`src/rtl/arb_req_queue.sv`:
```
// ---------------------------------------------------------------------------
// arb_req_queue
//
// Per-requester request queues that sit in front of a round-robin arbiter
// (arbiter_rr). Each requester owns an independent circular FIFO. The
// non-empty vector goes to the arbiter as its request vector. The arbiter's
// grant (ack_*) pops the head of the granted FIFO onto a registered dequeue
// port one cycle later.
//
// Parameters
//   REQUESTER_COUNT      number of requesters (power of 2, >= 2)
//   LOG_REQUESTER_COUNT  requester index width
//   DATA_WIDTH           payload bits per request
//   FIFO_DEPTH           entries per requester FIFO (power of 2, >= 2)
//
// Ports
//   CLK                  clock, all state updates on the rising edge
//   RST                  asynchronous active-high reset
//   enq_valid_by_req     per-requester enqueue request
//   enq_data_by_req      payloads, requester i at [i*DATA_WIDTH +: DATA_WIDTH]
//   enq_ready_by_req     per-requester space available (registered state only)
//   req_vec              per-requester non-empty flag, to arbiter_rr req_vec
//   ack_valid            grant valid from arbiter_rr
//   ack_one_hot          grant one-hot from arbiter_rr
//   ack_index            granted requester index from arbiter_rr
//   deq_valid            granted payload valid (1-cycle after the grant)
//   deq_data             granted payload, held while deq_valid is 0
//   deq_index            requester that deq_data came from
//   ack_err              sticky grant-protocol error
//
// Configuration
//   ARB_REQ_QUEUE_ACK_CHECK_EN  when defined, ack_err flags grants to an
//                               empty FIFO or a one-hot that disagrees with
//                               ack_index. It stays set until reset. When
//                               undefined, ack_err is tied to 0.
// ---------------------------------------------------------------------------
module arb_req_queue #(
  parameter int REQUESTER_COUNT     = 4,
  parameter int LOG_REQUESTER_COUNT = $clog2(REQUESTER_COUNT),
  parameter int DATA_WIDTH          = 32,
  parameter int FIFO_DEPTH          = 4
) (
  input  logic                                  CLK,
  input  logic                                  RST,
  input  logic [REQUESTER_COUNT-1:0]            enq_valid_by_req,
  input  logic [REQUESTER_COUNT*DATA_WIDTH-1:0] enq_data_by_req,
  output logic [REQUESTER_COUNT-1:0]            enq_ready_by_req,
  output logic [REQUESTER_COUNT-1:0]            req_vec,
  input  logic                                  ack_valid,
  input  logic [REQUESTER_COUNT-1:0]            ack_one_hot,
  input  logic [LOG_REQUESTER_COUNT-1:0]        ack_index,
  output logic                                  deq_valid,
  output logic [DATA_WIDTH-1:0]                 deq_data,
  output logic [LOG_REQUESTER_COUNT-1:0]        deq_index,
  output logic                                  ack_err
);

  localparam int PTR_W = $clog2(FIFO_DEPTH);
  localparam int CNT_W = PTR_W + 1;
  localparam logic [CNT_W-1:0] FULL_CNT = CNT_W'(FIFO_DEPTH);

  // Payload storage and per-FIFO bookkeeping.
  logic [DATA_WIDTH-1:0] mem   [REQUESTER_COUNT][FIFO_DEPTH];
  logic [PTR_W-1:0]      head  [REQUESTER_COUNT];
  logic [PTR_W-1:0]      tail  [REQUESTER_COUNT];
  logic [CNT_W-1:0]      count [REQUESTER_COUNT];

  logic [REQUESTER_COUNT-1:0] enq_fire;
  logic [REQUESTER_COUNT-1:0] deq_sel;
  logic                       deq_fire;

  // Ready and non-empty come from the counters alone. Inputs have no
  // combinational path to them, so the arbiter loop stays free of
  // combinational cycles. A new entry also shows on req_vec only after the
  // edge that wrote it.
  always_comb begin
    for (int i = 0; i < REQUESTER_COUNT; i++) begin
      enq_ready_by_req[i] = (count[i] < FULL_CNT);
      req_vec[i]          = (count[i] != '0);
    end
  end

  // A full FIFO refuses the enqueue even when it is being drained in the
  // same cycle, because ready does not look at the grant.
  assign enq_fire = enq_valid_by_req & enq_ready_by_req;

  // A grant to an empty FIFO is ignored.
  assign deq_fire = ack_valid & req_vec[ack_index];

  // NOTE: every signal written in always_comb gets a default value first.
  // Otherwise a path that skips the assignment infers a latch.
  always_comb begin
    deq_sel = '0;
    if (deq_fire) deq_sel[ack_index] = 1'b1;
  end

  // NOTE: sequential state uses non-blocking assignments only. Every
  // register then samples pre-edge values, whatever the statement order.
  always_ff @(posedge CLK or posedge RST) begin
    if (RST) begin
      for (int i = 0; i < REQUESTER_COUNT; i++) begin
        head[i]  <= '0;
        tail[i]  <= '0;
        count[i] <= '0;
      end
    end else begin
      for (int i = 0; i < REQUESTER_COUNT; i++) begin
        if (enq_fire[i]) tail[i] <= tail[i] + 1'b1;  // wraps: depth is 2^n
        if (deq_sel[i])  head[i] <= head[i] + 1'b1;
        case ({enq_fire[i], deq_sel[i]})
          2'b10:   count[i] <= count[i] + 1'b1;
          2'b01:   count[i] <= count[i] - 1'b1;
          default: ;  // idle, or push and pop together: count unchanged
        endcase
      end
    end
  end

  // NOTE: payload storage has no reset. Clearing the counters and pointers
  // already makes the old contents unreachable, and a resettable RAM would
  // not map onto memory macros.
  always_ff @(posedge CLK) begin
    for (int i = 0; i < REQUESTER_COUNT; i++) begin
      if (enq_fire[i]) mem[i][tail[i]] <= enq_data_by_req[i*DATA_WIDTH +: DATA_WIDTH];
    end
  end

  // Registered dequeue port. Data and index hold their last values when
  // there is no dequeue.
  always_ff @(posedge CLK or posedge RST) begin
    if (RST) begin
      deq_valid <= 1'b0;
      deq_data  <= '0;
      deq_index <= '0;
    end else begin
      deq_valid <= deq_fire;
      if (deq_fire) begin
        deq_data  <= mem[ack_index][head[ack_index]];
        deq_index <= ack_index;
      end
    end
  end

`ifdef ARB_REQ_QUEUE_ACK_CHECK_EN
  // One-hot that a well-formed grant for ack_index must carry.
  logic [REQUESTER_COUNT-1:0] exp_one_hot;

  always_comb begin
    exp_one_hot            = '0;
    exp_one_hot[ack_index] = 1'b1;
  end

  always_ff @(posedge CLK or posedge RST) begin
    if (RST) begin
      ack_err <= 1'b0;
    end else if (ack_valid && (!req_vec[ack_index] || (ack_one_hot != exp_one_hot))) begin
      ack_err <= 1'b1;
    end
  end
`else
  assign ack_err = 1'b0;

  // Without the checker the grant one-hot has no consumer. The sink below
  // keeps the port explicit and synthesizes to nothing.
  logic unused_ack_one_hot;
  assign unused_ack_one_hot = ^ack_one_hot;
`endif

endmodule

```
`config.mk`:
```
export PLATFORM = asap7
export DESIGN_NAME = arb_req_queue
export DESIGN_NICKNAME = d
export VERILOG_FILES = /design/src/rtl/arb_req_queue.sv
export SDC_FILE = /design/constraint.sdc
export NUM_CORES = 1
export LEC_CHECK = 0
export BUFFER_PORTS_ARGS = -buffer_cell BUFx2_ASAP7_75t_R
export CORE_ASPECT_RATIO = 0.9
export CORE_UTILIZATION = 45
export CORNER = TC
export DETAILED_ROUTE_END_ITERATION = 6
export PLACE_DENSITY_LB_ADDON = 0.3
export RECOVER_POWER = 50
export SLEW_MARGIN = 15
export SYNTH_ARGS = -nofsm -noshare
export SYNTH_HDL_FRONTEND = slang
export SYNTH_SLANG_ARGS = --single-unit
```
`constraint.sdc`:
```
# times in ps, capacitances in fF
create_clock -name CLK -period 355 [get_ports CLK]
set_input_delay 71 -clock CLK [delete_from_list [all_inputs] [get_ports CLK]]
set_output_delay 71 -clock CLK [all_outputs]
set_load 1 [all_outputs]
```
`asap7_excerpts/config.mk`:
```
# Excerpt of asap7/config.mk
# A value set with ?= is a default, which the design's own settings replace.
export DONT_USE_CELLS          = *x1p*_ASAP7* *xp*_ASAP7*
export DONT_USE_CELLS          += SDF* ICG*
export MIN_ROUTING_LAYER       ?= M2
export MIN_CLK_ROUTING_LAYER   ?= M4
export MAX_ROUTING_LAYER       ?= M7
```
`asap7_excerpts/tech.lef`:
```
# Excerpt of asap7/lef/asap7_tech_1x_201209.lef
LAYER M2
  TYPE ROUTING ;
  DIRECTION HORIZONTAL ;
  WIDTH 0.018 ;
  PITCH 0.045 0.036 ;
END M2
LAYER M3
  TYPE ROUTING ;
  DIRECTION VERTICAL ;
  PITCH 0.036 ;
  WIDTH 0.018 ;
END M3
LAYER M4
  TYPE ROUTING ;
  DIRECTION HORIZONTAL ;
  PITCH 0.048 ;
  WIDTH 0.024 ;
END M4
LAYER M5
  TYPE ROUTING ;
  DIRECTION VERTICAL ;
  PITCH 0.048 ;
  WIDTH 0.024 ;
END M5
LAYER M6
  TYPE ROUTING ;
  DIRECTION HORIZONTAL ;
  PITCH 0.064 ;
  WIDTH 0.032 ;
END M6
LAYER M7
  TYPE ROUTING ;
  DIRECTION VERTICAL ;
  PITCH 0.064 ;
  WIDTH 0.032 ;
  TYPE ROUTING ;
  DIRECTION VERTICAL ;
END M7
# Excerpt of asap7/lef/asap7sc7p5t_28_R_1x_220121a.lef
SITE asap7sc7p5t
  CLASS CORE ;
  SIZE 0.054 BY 0.270 ;
END asap7sc7p5t
```
`asap7_excerpts/setRC.tcl`:
```
# Excerpt of asap7/setRC.tcl
# Resistance in kohm and capacitance in fF, per um of wire. Final timing uses extracted values instead.
set_layer_rc -layer M2 -resistance 4.62311E-02 -capacitance 1.84542E-01
set_layer_rc -layer M3 -resistance 3.63251E-02 -capacitance 1.53955E-01
set_layer_rc -layer M4 -resistance 2.03083E-02 -capacitance 1.89434E-01
set_layer_rc -layer M5 -resistance 1.93005E-02 -capacitance 1.71593E-01
set_layer_rc -layer M6 -resistance 1.18619E-02 -capacitance 1.76146E-01
set_layer_rc -layer M7 -resistance 1.25311E-02 -capacitance 1.47030E-01
set_wire_rc -signal -resistance 3.23151E-02 -capacitance 1.73323E-01
set_wire_rc -clock -resistance 5.13971E-02 -capacitance 1.44549E-01
```
`asap7_excerpts/cells.lib`:
```
/* An excerpt, not the whole library; the values are those that the flow read. It holds, for a
   selection of cell families, the type with the most instances after synthesis. It also covers part
   of the worst setup path after synthesis. Delay tables are given for some arcs of that path, cut
   to the rows and columns near its slews and loads. Where several tables fit an arc's edges, the
   slowest sets its delay; tables that set no delay on this path are left out. Units and nominal
   conditions, the same in each file, are given once. Other cells, attributes and tables are
   omitted. */
/* asap7/lib/NLDM/asap7sc7p5t_AO_RVT_TT_nldm_211120.lib.gz */
library (asap7sc7p5t_AO_RVT_TT_nldm_211120) {
  delay_model : table_lookup;
  capacitive_load_unit (1,ff);
  leakage_power_unit : "1pW";
  time_unit : "1ps";
  voltage_unit : "1V";
  nom_temperature : 25;
  nom_voltage : 0.7;
  operating_conditions (PVT_0P7V_25C) {
    process : 1;
    temperature : 25;
    voltage : 0.7;
  }
  lu_table_template (delay_template_7x7_x1) {
    variable_1 : input_net_transition;
    variable_2 : total_output_net_capacitance;
  }
  cell (AO21x1_ASAP7_75t_R) {
    area : 0.08748;
    leakage_power () {
      value : 121.333;
    }
    pin (Y) {
      direction : output;
      function : "(A1 * A2) + (B)";
      timing () {
        related_pin : "B";
        timing_sense : positive_unate;
        timing_type : combinational;
        when : "(!A1 * A2)";
        cell_fall (delay_template_7x7_x1) {
          index_1 ("10, 20, 40");
          index_2 ("0.72, 1.44");
          values ( \
            "22.0584, 25.1099", \
            "24.6174, 27.6486", \
            "28.9417, 32.0751" \
          );
        }
      }
    }
    pin (A1) {
      direction : input;
      capacitance : 0.556025;
    }
    pin (A2) {
      direction : input;
      capacitance : 0.57002;
    }
    pin (B) {
      direction : input;
      capacitance : 0.570737;
    }
  }
}
/* asap7/lib/NLDM/asap7sc7p5t_INVBUF_RVT_TT_nldm_220122.lib.gz */
library (asap7sc7p5t_INVBUF_RVT_TT_nldm_211120) {
  lu_table_template (delay_template_7x7_x1) {
    variable_1 : input_net_transition;
    variable_2 : total_output_net_capacitance;
  }
  cell (BUFx2_ASAP7_75t_R) {
    area : 0.0729;
    pin (Y) {
      direction : output;
      function : "A";
      timing () {
        related_pin : "A";
        timing_sense : positive_unate;
        timing_type : combinational;
        cell_rise (delay_template_7x7_x1) {
          index_1 ("5, 10, 20, 40");
          index_2 ("2.88, 5.76, 11.52");
          values ( \
            "20.4947, 26.5415, 38.1179", \
            "22.2233, 28.3809, 39.8884", \
            "25.515, 31.5351, 43.0399", \
            "31.04, 37.1229, 48.6769" \
          );
        }
      }
    }
    pin (A) {
      direction : input;
      capacitance : 0.534279;
    }
  }
  cell (BUFx3_ASAP7_75t_R) {
    area : 0.08748;
    pin (Y) {
      direction : output;
      function : "A";
      timing () {
        related_pin : "A";
        timing_sense : positive_unate;
        timing_type : combinational;
        cell_rise (delay_template_7x7_x1) {
          index_1 ("20, 40, 80");
          index_2 ("1.44, 2.88, 5.76, 11.52");
          values ( \
            "20.3993, 22.7706, 26.961, 34.7612", \
            "25.6271, 28.069, 32.3295, 40.228", \
            "32.6833, 35.2581, 39.5581, 47.4627" \
          );
        }
      }
    }
    pin (A) {
      direction : input;
      capacitance : 0.62959;
    }
  }
  cell (INVx3_ASAP7_75t_R) {
    area : 0.0729;
    pin (Y) {
      direction : output;
      function : "!A";
      timing () {
        related_pin : "A";
        timing_sense : negative_unate;
        timing_type : combinational;
        cell_rise (delay_template_7x7_x1) {
          index_1 ("10, 20");
          index_2 ("2.88, 5.76, 11.52");
          values ( \
            "9.49277, 13.3293, 20.9663", \
            "12.6132, 17.0909, 24.6852" \
          );
        }
      }
    }
    pin (A) {
      direction : input;
      capacitance : 1.76686;
    }
  }
}
/* asap7/lib/NLDM/asap7sc7p5t_SEQ_RVT_TT_nldm_220123.lib */
library (asap7sc7p5t_SEQ_RVT_TT_nldm_220123) {
  cell (DFFHQNx1_ASAP7_75t_R) {
    area : 0.2916;
    leakage_power () {
      value : 229.737;
    }
    pin (QN) {
      direction : output;
      function : "IQN";
    }
    pin (CLK) {
      direction : input;
      capacitance : 0.474736;
    }
    pin (D) {
      direction : input;
      capacitance : 0.558822;
    }
    ff (IQN,IQNN) {
      clocked_on : "CLK";
      next_state : "!D";
    }
  }
}
/* asap7/lib/NLDM/asap7sc7p5t_SIMPLE_RVT_TT_nldm_211120.lib.gz */
library (asap7sc7p5t_SIMPLE_RVT_TT_nldm_211120) {
  lu_table_template (delay_template_7x7_x1) {
    variable_1 : input_net_transition;
    variable_2 : total_output_net_capacitance;
  }
  cell (AND4x2_ASAP7_75t_R) {
    area : 0.11664;
    pin (Y) {
      direction : output;
      function : "(A * B * C * D)";
      timing () {
        related_pin : "A";
        timing_sense : positive_unate;
        timing_type : combinational;
        cell_rise (delay_template_7x7_x1) {
          index_1 ("10, 20, 40");
          index_2 ("2.88, 5.76");
          values ( \
            "38.5448, 46.2172", \
            "41.0881, 48.7521", \
            "46.9299, 54.574" \
          );
        }
      }
    }
    pin (A) {
      direction : input;
      capacitance : 0.594102;
    }
    pin (B) {
      direction : input;
      capacitance : 0.551155;
    }
    pin (C) {
      direction : input;
      capacitance : 0.548683;
    }
    pin (D) {
      direction : input;
      capacitance : 0.565816;
    }
  }
  cell (NOR2x1_ASAP7_75t_R) {
    area : 0.08748;
    leakage_power () {
      value : 82.0628;
    }
    pin (Y) {
      direction : output;
      function : "(!A * !B)";
    }
    pin (A) {
      direction : input;
      capacitance : 1.00136;
    }
    pin (B) {
      direction : input;
      capacitance : 1.01718;
    }
  }
  cell (NOR3x1_ASAP7_75t_R) {
    area : 0.16038;
    pin (Y) {
      direction : output;
      function : "(!A * !B * !C)";
      timing () {
        related_pin : "B";
        timing_sense : negative_unate;
        timing_type : combinational;
        cell_fall (delay_template_7x7_x1) {
          index_1 ("20, 40");
          index_2 ("0.72, 1.44");
          values ( \
            "15.4353, 18.0565", \
            "20.5131, 23.8804" \
          );
        }
      }
    }
    pin (A) {
      direction : input;
      capacitance : 1.31584;
    }
    pin (B) {
      direction : input;
      capacitance : 1.27821;
    }
    pin (C) {
      direction : input;
      capacitance : 1.2352;
    }
  }
  cell (XNOR2x2_ASAP7_75t_R) {
    area : 0.16038;
    pin (Y) {
      direction : output;
      function : "(A * B) + (!A * !B)";
      timing () {
        related_pin : "B";
        timing_sense : negative_unate;
        timing_type : combinational;
        when : "!A";
        cell_rise (delay_template_7x7_x1) {
          index_1 ("10, 20");
          index_2 ("1.44, 2.88");
          values ( \
            "29.7374, 33.0178", \
            "32.7222, 36.0274" \
          );
        }
      }
    }
    pin (A) {
      direction : input;
      capacitance : 0.972655;
    }
    pin (B) {
      direction : input;
      capacitance : 0.940348;
    }
  }
}
```
Word level (Yosys, flattened, before mapping)
Memories as Yosys holds them, arrays and structs flattened. Index checks and enable logic that the tools add are counted.

$add $sub $neg: 16. $lt $le $gt $ge: 16. Equal/unequal tests: 8. Muxes and demuxes: 31. Bitwise operators: 8. Reduce and logical (&&, ||, !) cells: 13.

Operator list (number): two-way mux 128 bit (4); demux 32 bit (select 2 bit) (4); two-way mux 32 bit (6); binary-select mux 32 bit (select 2 bit) (1); one-hot mux 3 bit (2 select lines) (4); >= comparator 3 bit (second input constant) (6); inverter 2 -> 3 bit (6); adder 2 x 1 -> 2 bit (second input constant) (8); adder 3 x 1 -> 3 bit (second input constant) (4); less-than comparator 3 x 1 -> 1 bit (second input constant) (4); less-than comparator 3 bit (second input constant) (4); nonzero test 3 bit (4); subtractor 3 x 1 -> 3 bit (second input constant) (4); equality test 2 x 1 -> 1 bit (second input constant) (4); equality test 2 bit (second input constant) (4); nonzero test 2 bit (4); two-way mux 1 bit (6); logical AND 1 bit (5); bitwise AND 4 bit (1); binary-select mux 2 bit (select 2 bit) (1); two-way mux 2 bit (2); two-way mux 4 bit (1); less-than comparator 2 x 3 -> 1 bit (second input constant) (1); binary-select mux 1 bit (select 2 bit) (1); 3 further kinds (3).

Bits in registers: 63. Memory bits (writable): 512. Bits of input ports: 141. Output and inout port bits: 44. Logic and storage cells: 108. Memories kept: 1.

Memories: mem (depth 4, bits a word 128, rd ports 1, clocked after Yosys merged registers in 0, write ports 4, line 63) `logic [DATA_WIDTH-1:0] mem [REQUESTER_COUNT][FIFO_DEPTH];`.

Depth between registers and ports, before layout
Word-level depth: 8. Depth in mapped cells: 9.

Worst setup path before layout
Ideal clock, no wire load.

Path type: input to register. Start point: input ack_index[1]. End point: register count[7] in the netlist's numbering. Setup time: 19.0 ps. Data arrival time: 280.9 ps. Path slack: 55.1 ps. Stages on the path: 8. Path buffers: 3. Path through: BUFx3 > INVx3 > BUFx3 > BUFx2 > AND4x2 > NOR3x1 > AO21x1 > XNOR2x2.

Word-level cells in the longest chain between the ends: 7.

RTL lines: from (decl) (line 51) `input logic [LOG_REQUESTER_COUNT-1:0] ack_index,`; less-than comparator 2 x 3 -> 1 bit (implied by the code) or >= comparator 2 x 1 -> 1 bit (tied branches) (line 94) `if (deq_fire) deq_sel[ack_index] = 1'b1;`; logical AND 1 bit (implied by the code) (line 94); two-way mux 1 bit (implied by the code) (line 94); demux 1 bit (select 2 bit) (line 94); two-way mux 4 bit (*) (line 94); equality test 2 x 1 -> 1 bit or equality test 2 bit (tied branches) (line 110) `case ({enq_fire[i], deq_sel[i]})`; one-hot mux 3 bit (2 select lines) or nonzero test 2 bit (tied branches); to (signal, indexed assignment) (line 111) `2'b10: count[i] <= count[i] + 1'b1;`; to (signal, indexed assignment) (line 112) `2'b01: count[i] <= count[i] - 1'b1;`; to (decl) (line 66) `logic [CNT_W-1:0] count [REQUESTER_COUNT];`.

Every way passes the cells marked *; elsewhere a longest branch is shown, timed or not. The select of a mux whose other input is x is not followed. A chain may end at the register's enable or synchronous reset.

Cells and area after synthesis, for the excerpt's cell types
Cells by type: AO21x1 (number 582, area 50.913 um^2); NOR2x1 (number 521, area 45.577 um^2); DFFHQNx1 (number 512, area 149.299 um^2); BUFx2 (number 204, area 14.872 um^2); BUFx3 (number 27, area 2.362 um^2); XNOR2x2 (number 20, area 3.208 um^2); NOR3x1 (number 1, area 0.160 um^2); AND4x2 (number 1, area 0.117 um^2); INVx3 (number 1, area 0.073 um^2); types not in the excerpt (27) (number 1079, area 116.348 um^2); all cells (number 2948, area 382.929 um^2).

Cell delays on the worst setup path before layout
Ideal clock, no wire load.

Path type: input to register. Arrival at the input port: 71.0 ps.

Arc by arc: BUFx3 (timing arc A to Y, edges fall to fall, input slew 0.0 ps, fanout 6, load capacitance 5.45 fF, arc delay 20.5 ps); INVx3 (timing arc A to Y, edges fall to rise, input slew 16.8 ps, fanout 10, load capacitance 6.07 fF, arc delay 16.3 ps); BUFx3 (timing arc A to Y, edges rise to rise, input slew 21.4 ps, fanout 10, load capacitance 4.82 fF, arc delay 26.0 ps); BUFx2 (timing arc A to Y, edges rise to rise, input slew 18.5 ps, fanout 10, load capacitance 5.02 fF, arc delay 29.5 ps); AND4x2 (timing arc A to Y, edges rise to rise, input slew 25.8 ps, fanout 4, load capacitance 4.34 fF, arc delay 46.7 ps); NOR3x1 (timing arc B to Y, edges rise to fall, input slew 29.9 ps, fanout 1, load capacitance 0.57 fF, arc delay 17.3 ps); AO21x1 (timing arc B to Y, edges fall to fall, input slew 22.4 ps, fanout 1, load capacitance 0.84 fF, arc delay 25.6 ps); XNOR2x2 (timing arc B to Y, edges fall to rise, input slew 10.9 ps, fanout 1, load capacitance 0.56 fF, arc delay 28.0 ps).

Data arrival time: 280.9 ps. Required time: 336.0 ps. Path slack: 55.1 ps.

==> out/results.ini <==
[power]
irDropWorstVdd_mv=7.18
p_per_area_nw_per_um2=18400
pwr-share-seq_pct=49.7
internal_power_mw=5.36
switching_power_mw=2.36
sw_frac_of_total_pct=30.6
comb_power_share_pct=33.2
p_leak_nw=335
clockPowerShare_pct=17.1

[place]
place_congestion=0.581
place_ws_ps=-0.160
place_inst=3282
port_buffers=179
place_hpwl_um=6370

[timing]
slew_viol_final=0
setup_viol=0
hold_viol=0
max_freq_ghz=2.93
setup_ws_ps=14.0
whs_ps=7.14
period_minus_slack_ps=341
fin_worst_skew_ps=13.1
period_share_pct=96.1
worst_slew_pin_slew_ps=257
grt_setup_unrepaired=no
slew_headroom_pct=19.8
finalSetupTns_ps=0

[min_path]
holdPathStages=3
hold_end=mem[1][55]
min_from=enq_data_by_req[55]
min_path_type=input port to flip-flop

[routing]
avgRoutedWirePerCell_um=2.65
drt-pass1-iter-count=4
via_per_inst=7.63
drc=0
ant_nets=0
drt_iter0_drc=585
wirelength_um=9170
route.vias.total=26500

[setup_path]
start_kind=flip-flop
path_cells=BUFx2, AND4x1, BUFx3, NOR2x1, AO21x1
rr_worst_depth=5
critPathCaptureType=flip-flop
required_ps=447
r2r-start=count[5]
slowest_delay_ps=98
critPathMaxFanout=64
critPathArrivalTime_ps=433
critPathSlowestCell=BUFx3
r2r_end=mem[2][38]
rrSetupSlack_ps=14
crit_type=flip-flop to flip-flop

[outcome]
status=finished, final reports clean

[floorplan]
start_util_pct=45.3
num_rows=102
die-area_um2=972
io_pins=185
dieWidth_um=32.7
dieHeight_um=29.7
core-area_um2=845

[yosys]
synth_top_area_share_pct=39.0
synthArstFlopShare_pct=11.0
synth_ff_type=DFFHQNx1
syn_avg_cell_area_um2=0.130
synth_top_cells_by_area=DFFHQNx1, AO21x1, NOR2x1, DFFASRHQNx1, OA211x2
synth_area_leader_cell=DFFHQNx1
yosys_warnings=1
seq_area_frac_synth_pct=45.2
syn_area_um2=383
synth_cells=2948
synth_cell_types=36
ys_ff_latch=575

[clock_network]
cts_setup_buffers=0
clock_path_buffers=3
hold_buffers=130
root_buffer=BUFx8
clk_latency_ps=106
cts-htree-levels=1
cts_buffers=30
cts_tree=built
clock_sinks=575
ctsResizeCount=0
path_clk_slew_ps=20

[grt]
grt_start_max_net_pins=72
overflow=0
grt_pass1_wl_um=13600
grt_pass1_vias=24300
gr-usage-all-layers_pct=11.0

[final_layout]
instances_no_fill=3468
areaGrowthSynthToFinish_pct=9.31
drive_gt1_share_pct=26.1
nets=3329
n_antenna_cell=0

[job]
maxCapViolCount=0

-- how the worst max path moves through the flow --
stage                  from            to  slack, ps  cells past startpoint
2_1_floorplan  ack_index[1]      count[7]         55                      8
3_3_place_gp   ack_index[1]  deq_data[27]          4                      7
3_5_place_dp   ack_index[1]  deq_data[25]       -0.2                      7
4_1_cts            count[6]    req_vec[1]         17                      2
5_1_grt           count[11]    mem[0][89]          8                      5
6_report           count[5]    mem[2][38]         14                      5
-- logic make-up (layout without fill, tap and decap cells) --
family | Yosys count | after routing | share of synthesized area (%)
buffers and inverters | 486 | 688 | 7.58
AOI/OAI and AO/OA | 957 | 957 | 25.1
DFF | 575 | 575 | 45.2
other | 2 | 64 | 0.0228
xor gates and xnor gates | 23 | 23 | 0.963
and+or+nand+nor | 905 | 905 | 21.1
-- cell usage after synthesis (2+ instances only) --
cell type and n:
AO21x1 582, NOR2x1 521, DFFHQNx1 512, INVx1 248, NAND2x1 210, BUFx2 204, OA211x2 197, OA21x2 70
OR2x2 66, OR4x1 66, OAI21x1 65, DFFASRHQNx1 63, OA222x2 32, BUFx3 27, XNOR2x2 20, AND4x1 17
AND3x1 8, BUFx6f 6, OR3x1 6, AND2x2 3, AO32x1 3, NAND3x1 3, XOR2x2 3, AO31x2 2
AOI22x1 2, OAI22x1 2
-- flip-flops by register name (all words and copies together) (netlist names) --
| signal | count |
|---|---|
| count | 12 |
| deq_data | 32 |
| deq_index | 2 |
| deq_valid | 1 |
| head | 8 |
| mem | 512 |
| tail | 8 |
-- area by class of cell --
| cell class | instances | area, µm² |
|---|---|---|
| clock inverter | 9 | 0.714 |
| timing repair buffer | 383 | 31.7 |
| tie | 64 | 2.80 |
| tap | 256 | 7.46 |
| multi-input combinational | 1885 | 181 |
| fill | 4233 | 426 |
| sequential | 575 | 173 |
| inverter | 249 | 10.9 |
| clock buffer | 47 | 11.1 |
-- layout by cell type (no fill, tap or decap), types with 9 or more instances in the layout --
cell type,instances
OA222x2,32
BUFx3,25
OA21x2,70
BUFx2,325
OR2x2,66
BUFx6f,35
AO21x1,582
DFFASRHQNx1,63
OAI21x1,65
NOR2x1,521
BUFx16f,28
AND4x1,18
OA211x2,197
DFFHQNx1,512
TIEHIx1,63
OR4x1,66
INVx3,9
XNOR2x2,20
NAND2x1,210
INVx1,247
-- power by group through the flow --
stage / Combinational, mW / Sequential, mW / Clock (mW)
4_1_cts: 2.57 / 3.84 / 1.32
3_3_place_gp: 2.49 / 3.89 / 0
5_1_grt: 2.69 / 3.87 / 1.37
2_1_floorplan: 2.16 / 3.85 / 0
3_5_place_dp: 2.53 / 3.91 / 0
6_report: 2.56 / 3.83 / 1.32
-- per-layer routing --
metal	wire [µm]	global-route usage, %	vias to the layer above
M7	0	0	-
M3	4930	25.4	1457
M5	370	2.83	0
M6	0	0	0
M2	3120	22.7	14600
M4	756	1.84	195
M1	-	-	10200
-- critical path, delay by kind of cell (launching register included) --
family / cells / cell delay [ps]
buffers and inverters: 2 / 133
and+or+nand+nor: 2 / 67
DFF: 1 / 64
AOI/OAI and AO/OA: 1 / 29
-- per-stage QoR --
step	util [%]	cell area, µm²	power [mW]
floorplan	-	386	6.01
finish	49.6	419	7.71
global placement	47.1	398	6.38
global route	49.6	419	7.93
CTS	49.6	419	7.73
detailed placement	47.1	398	6.43
(Power assumes the default switching activity.)
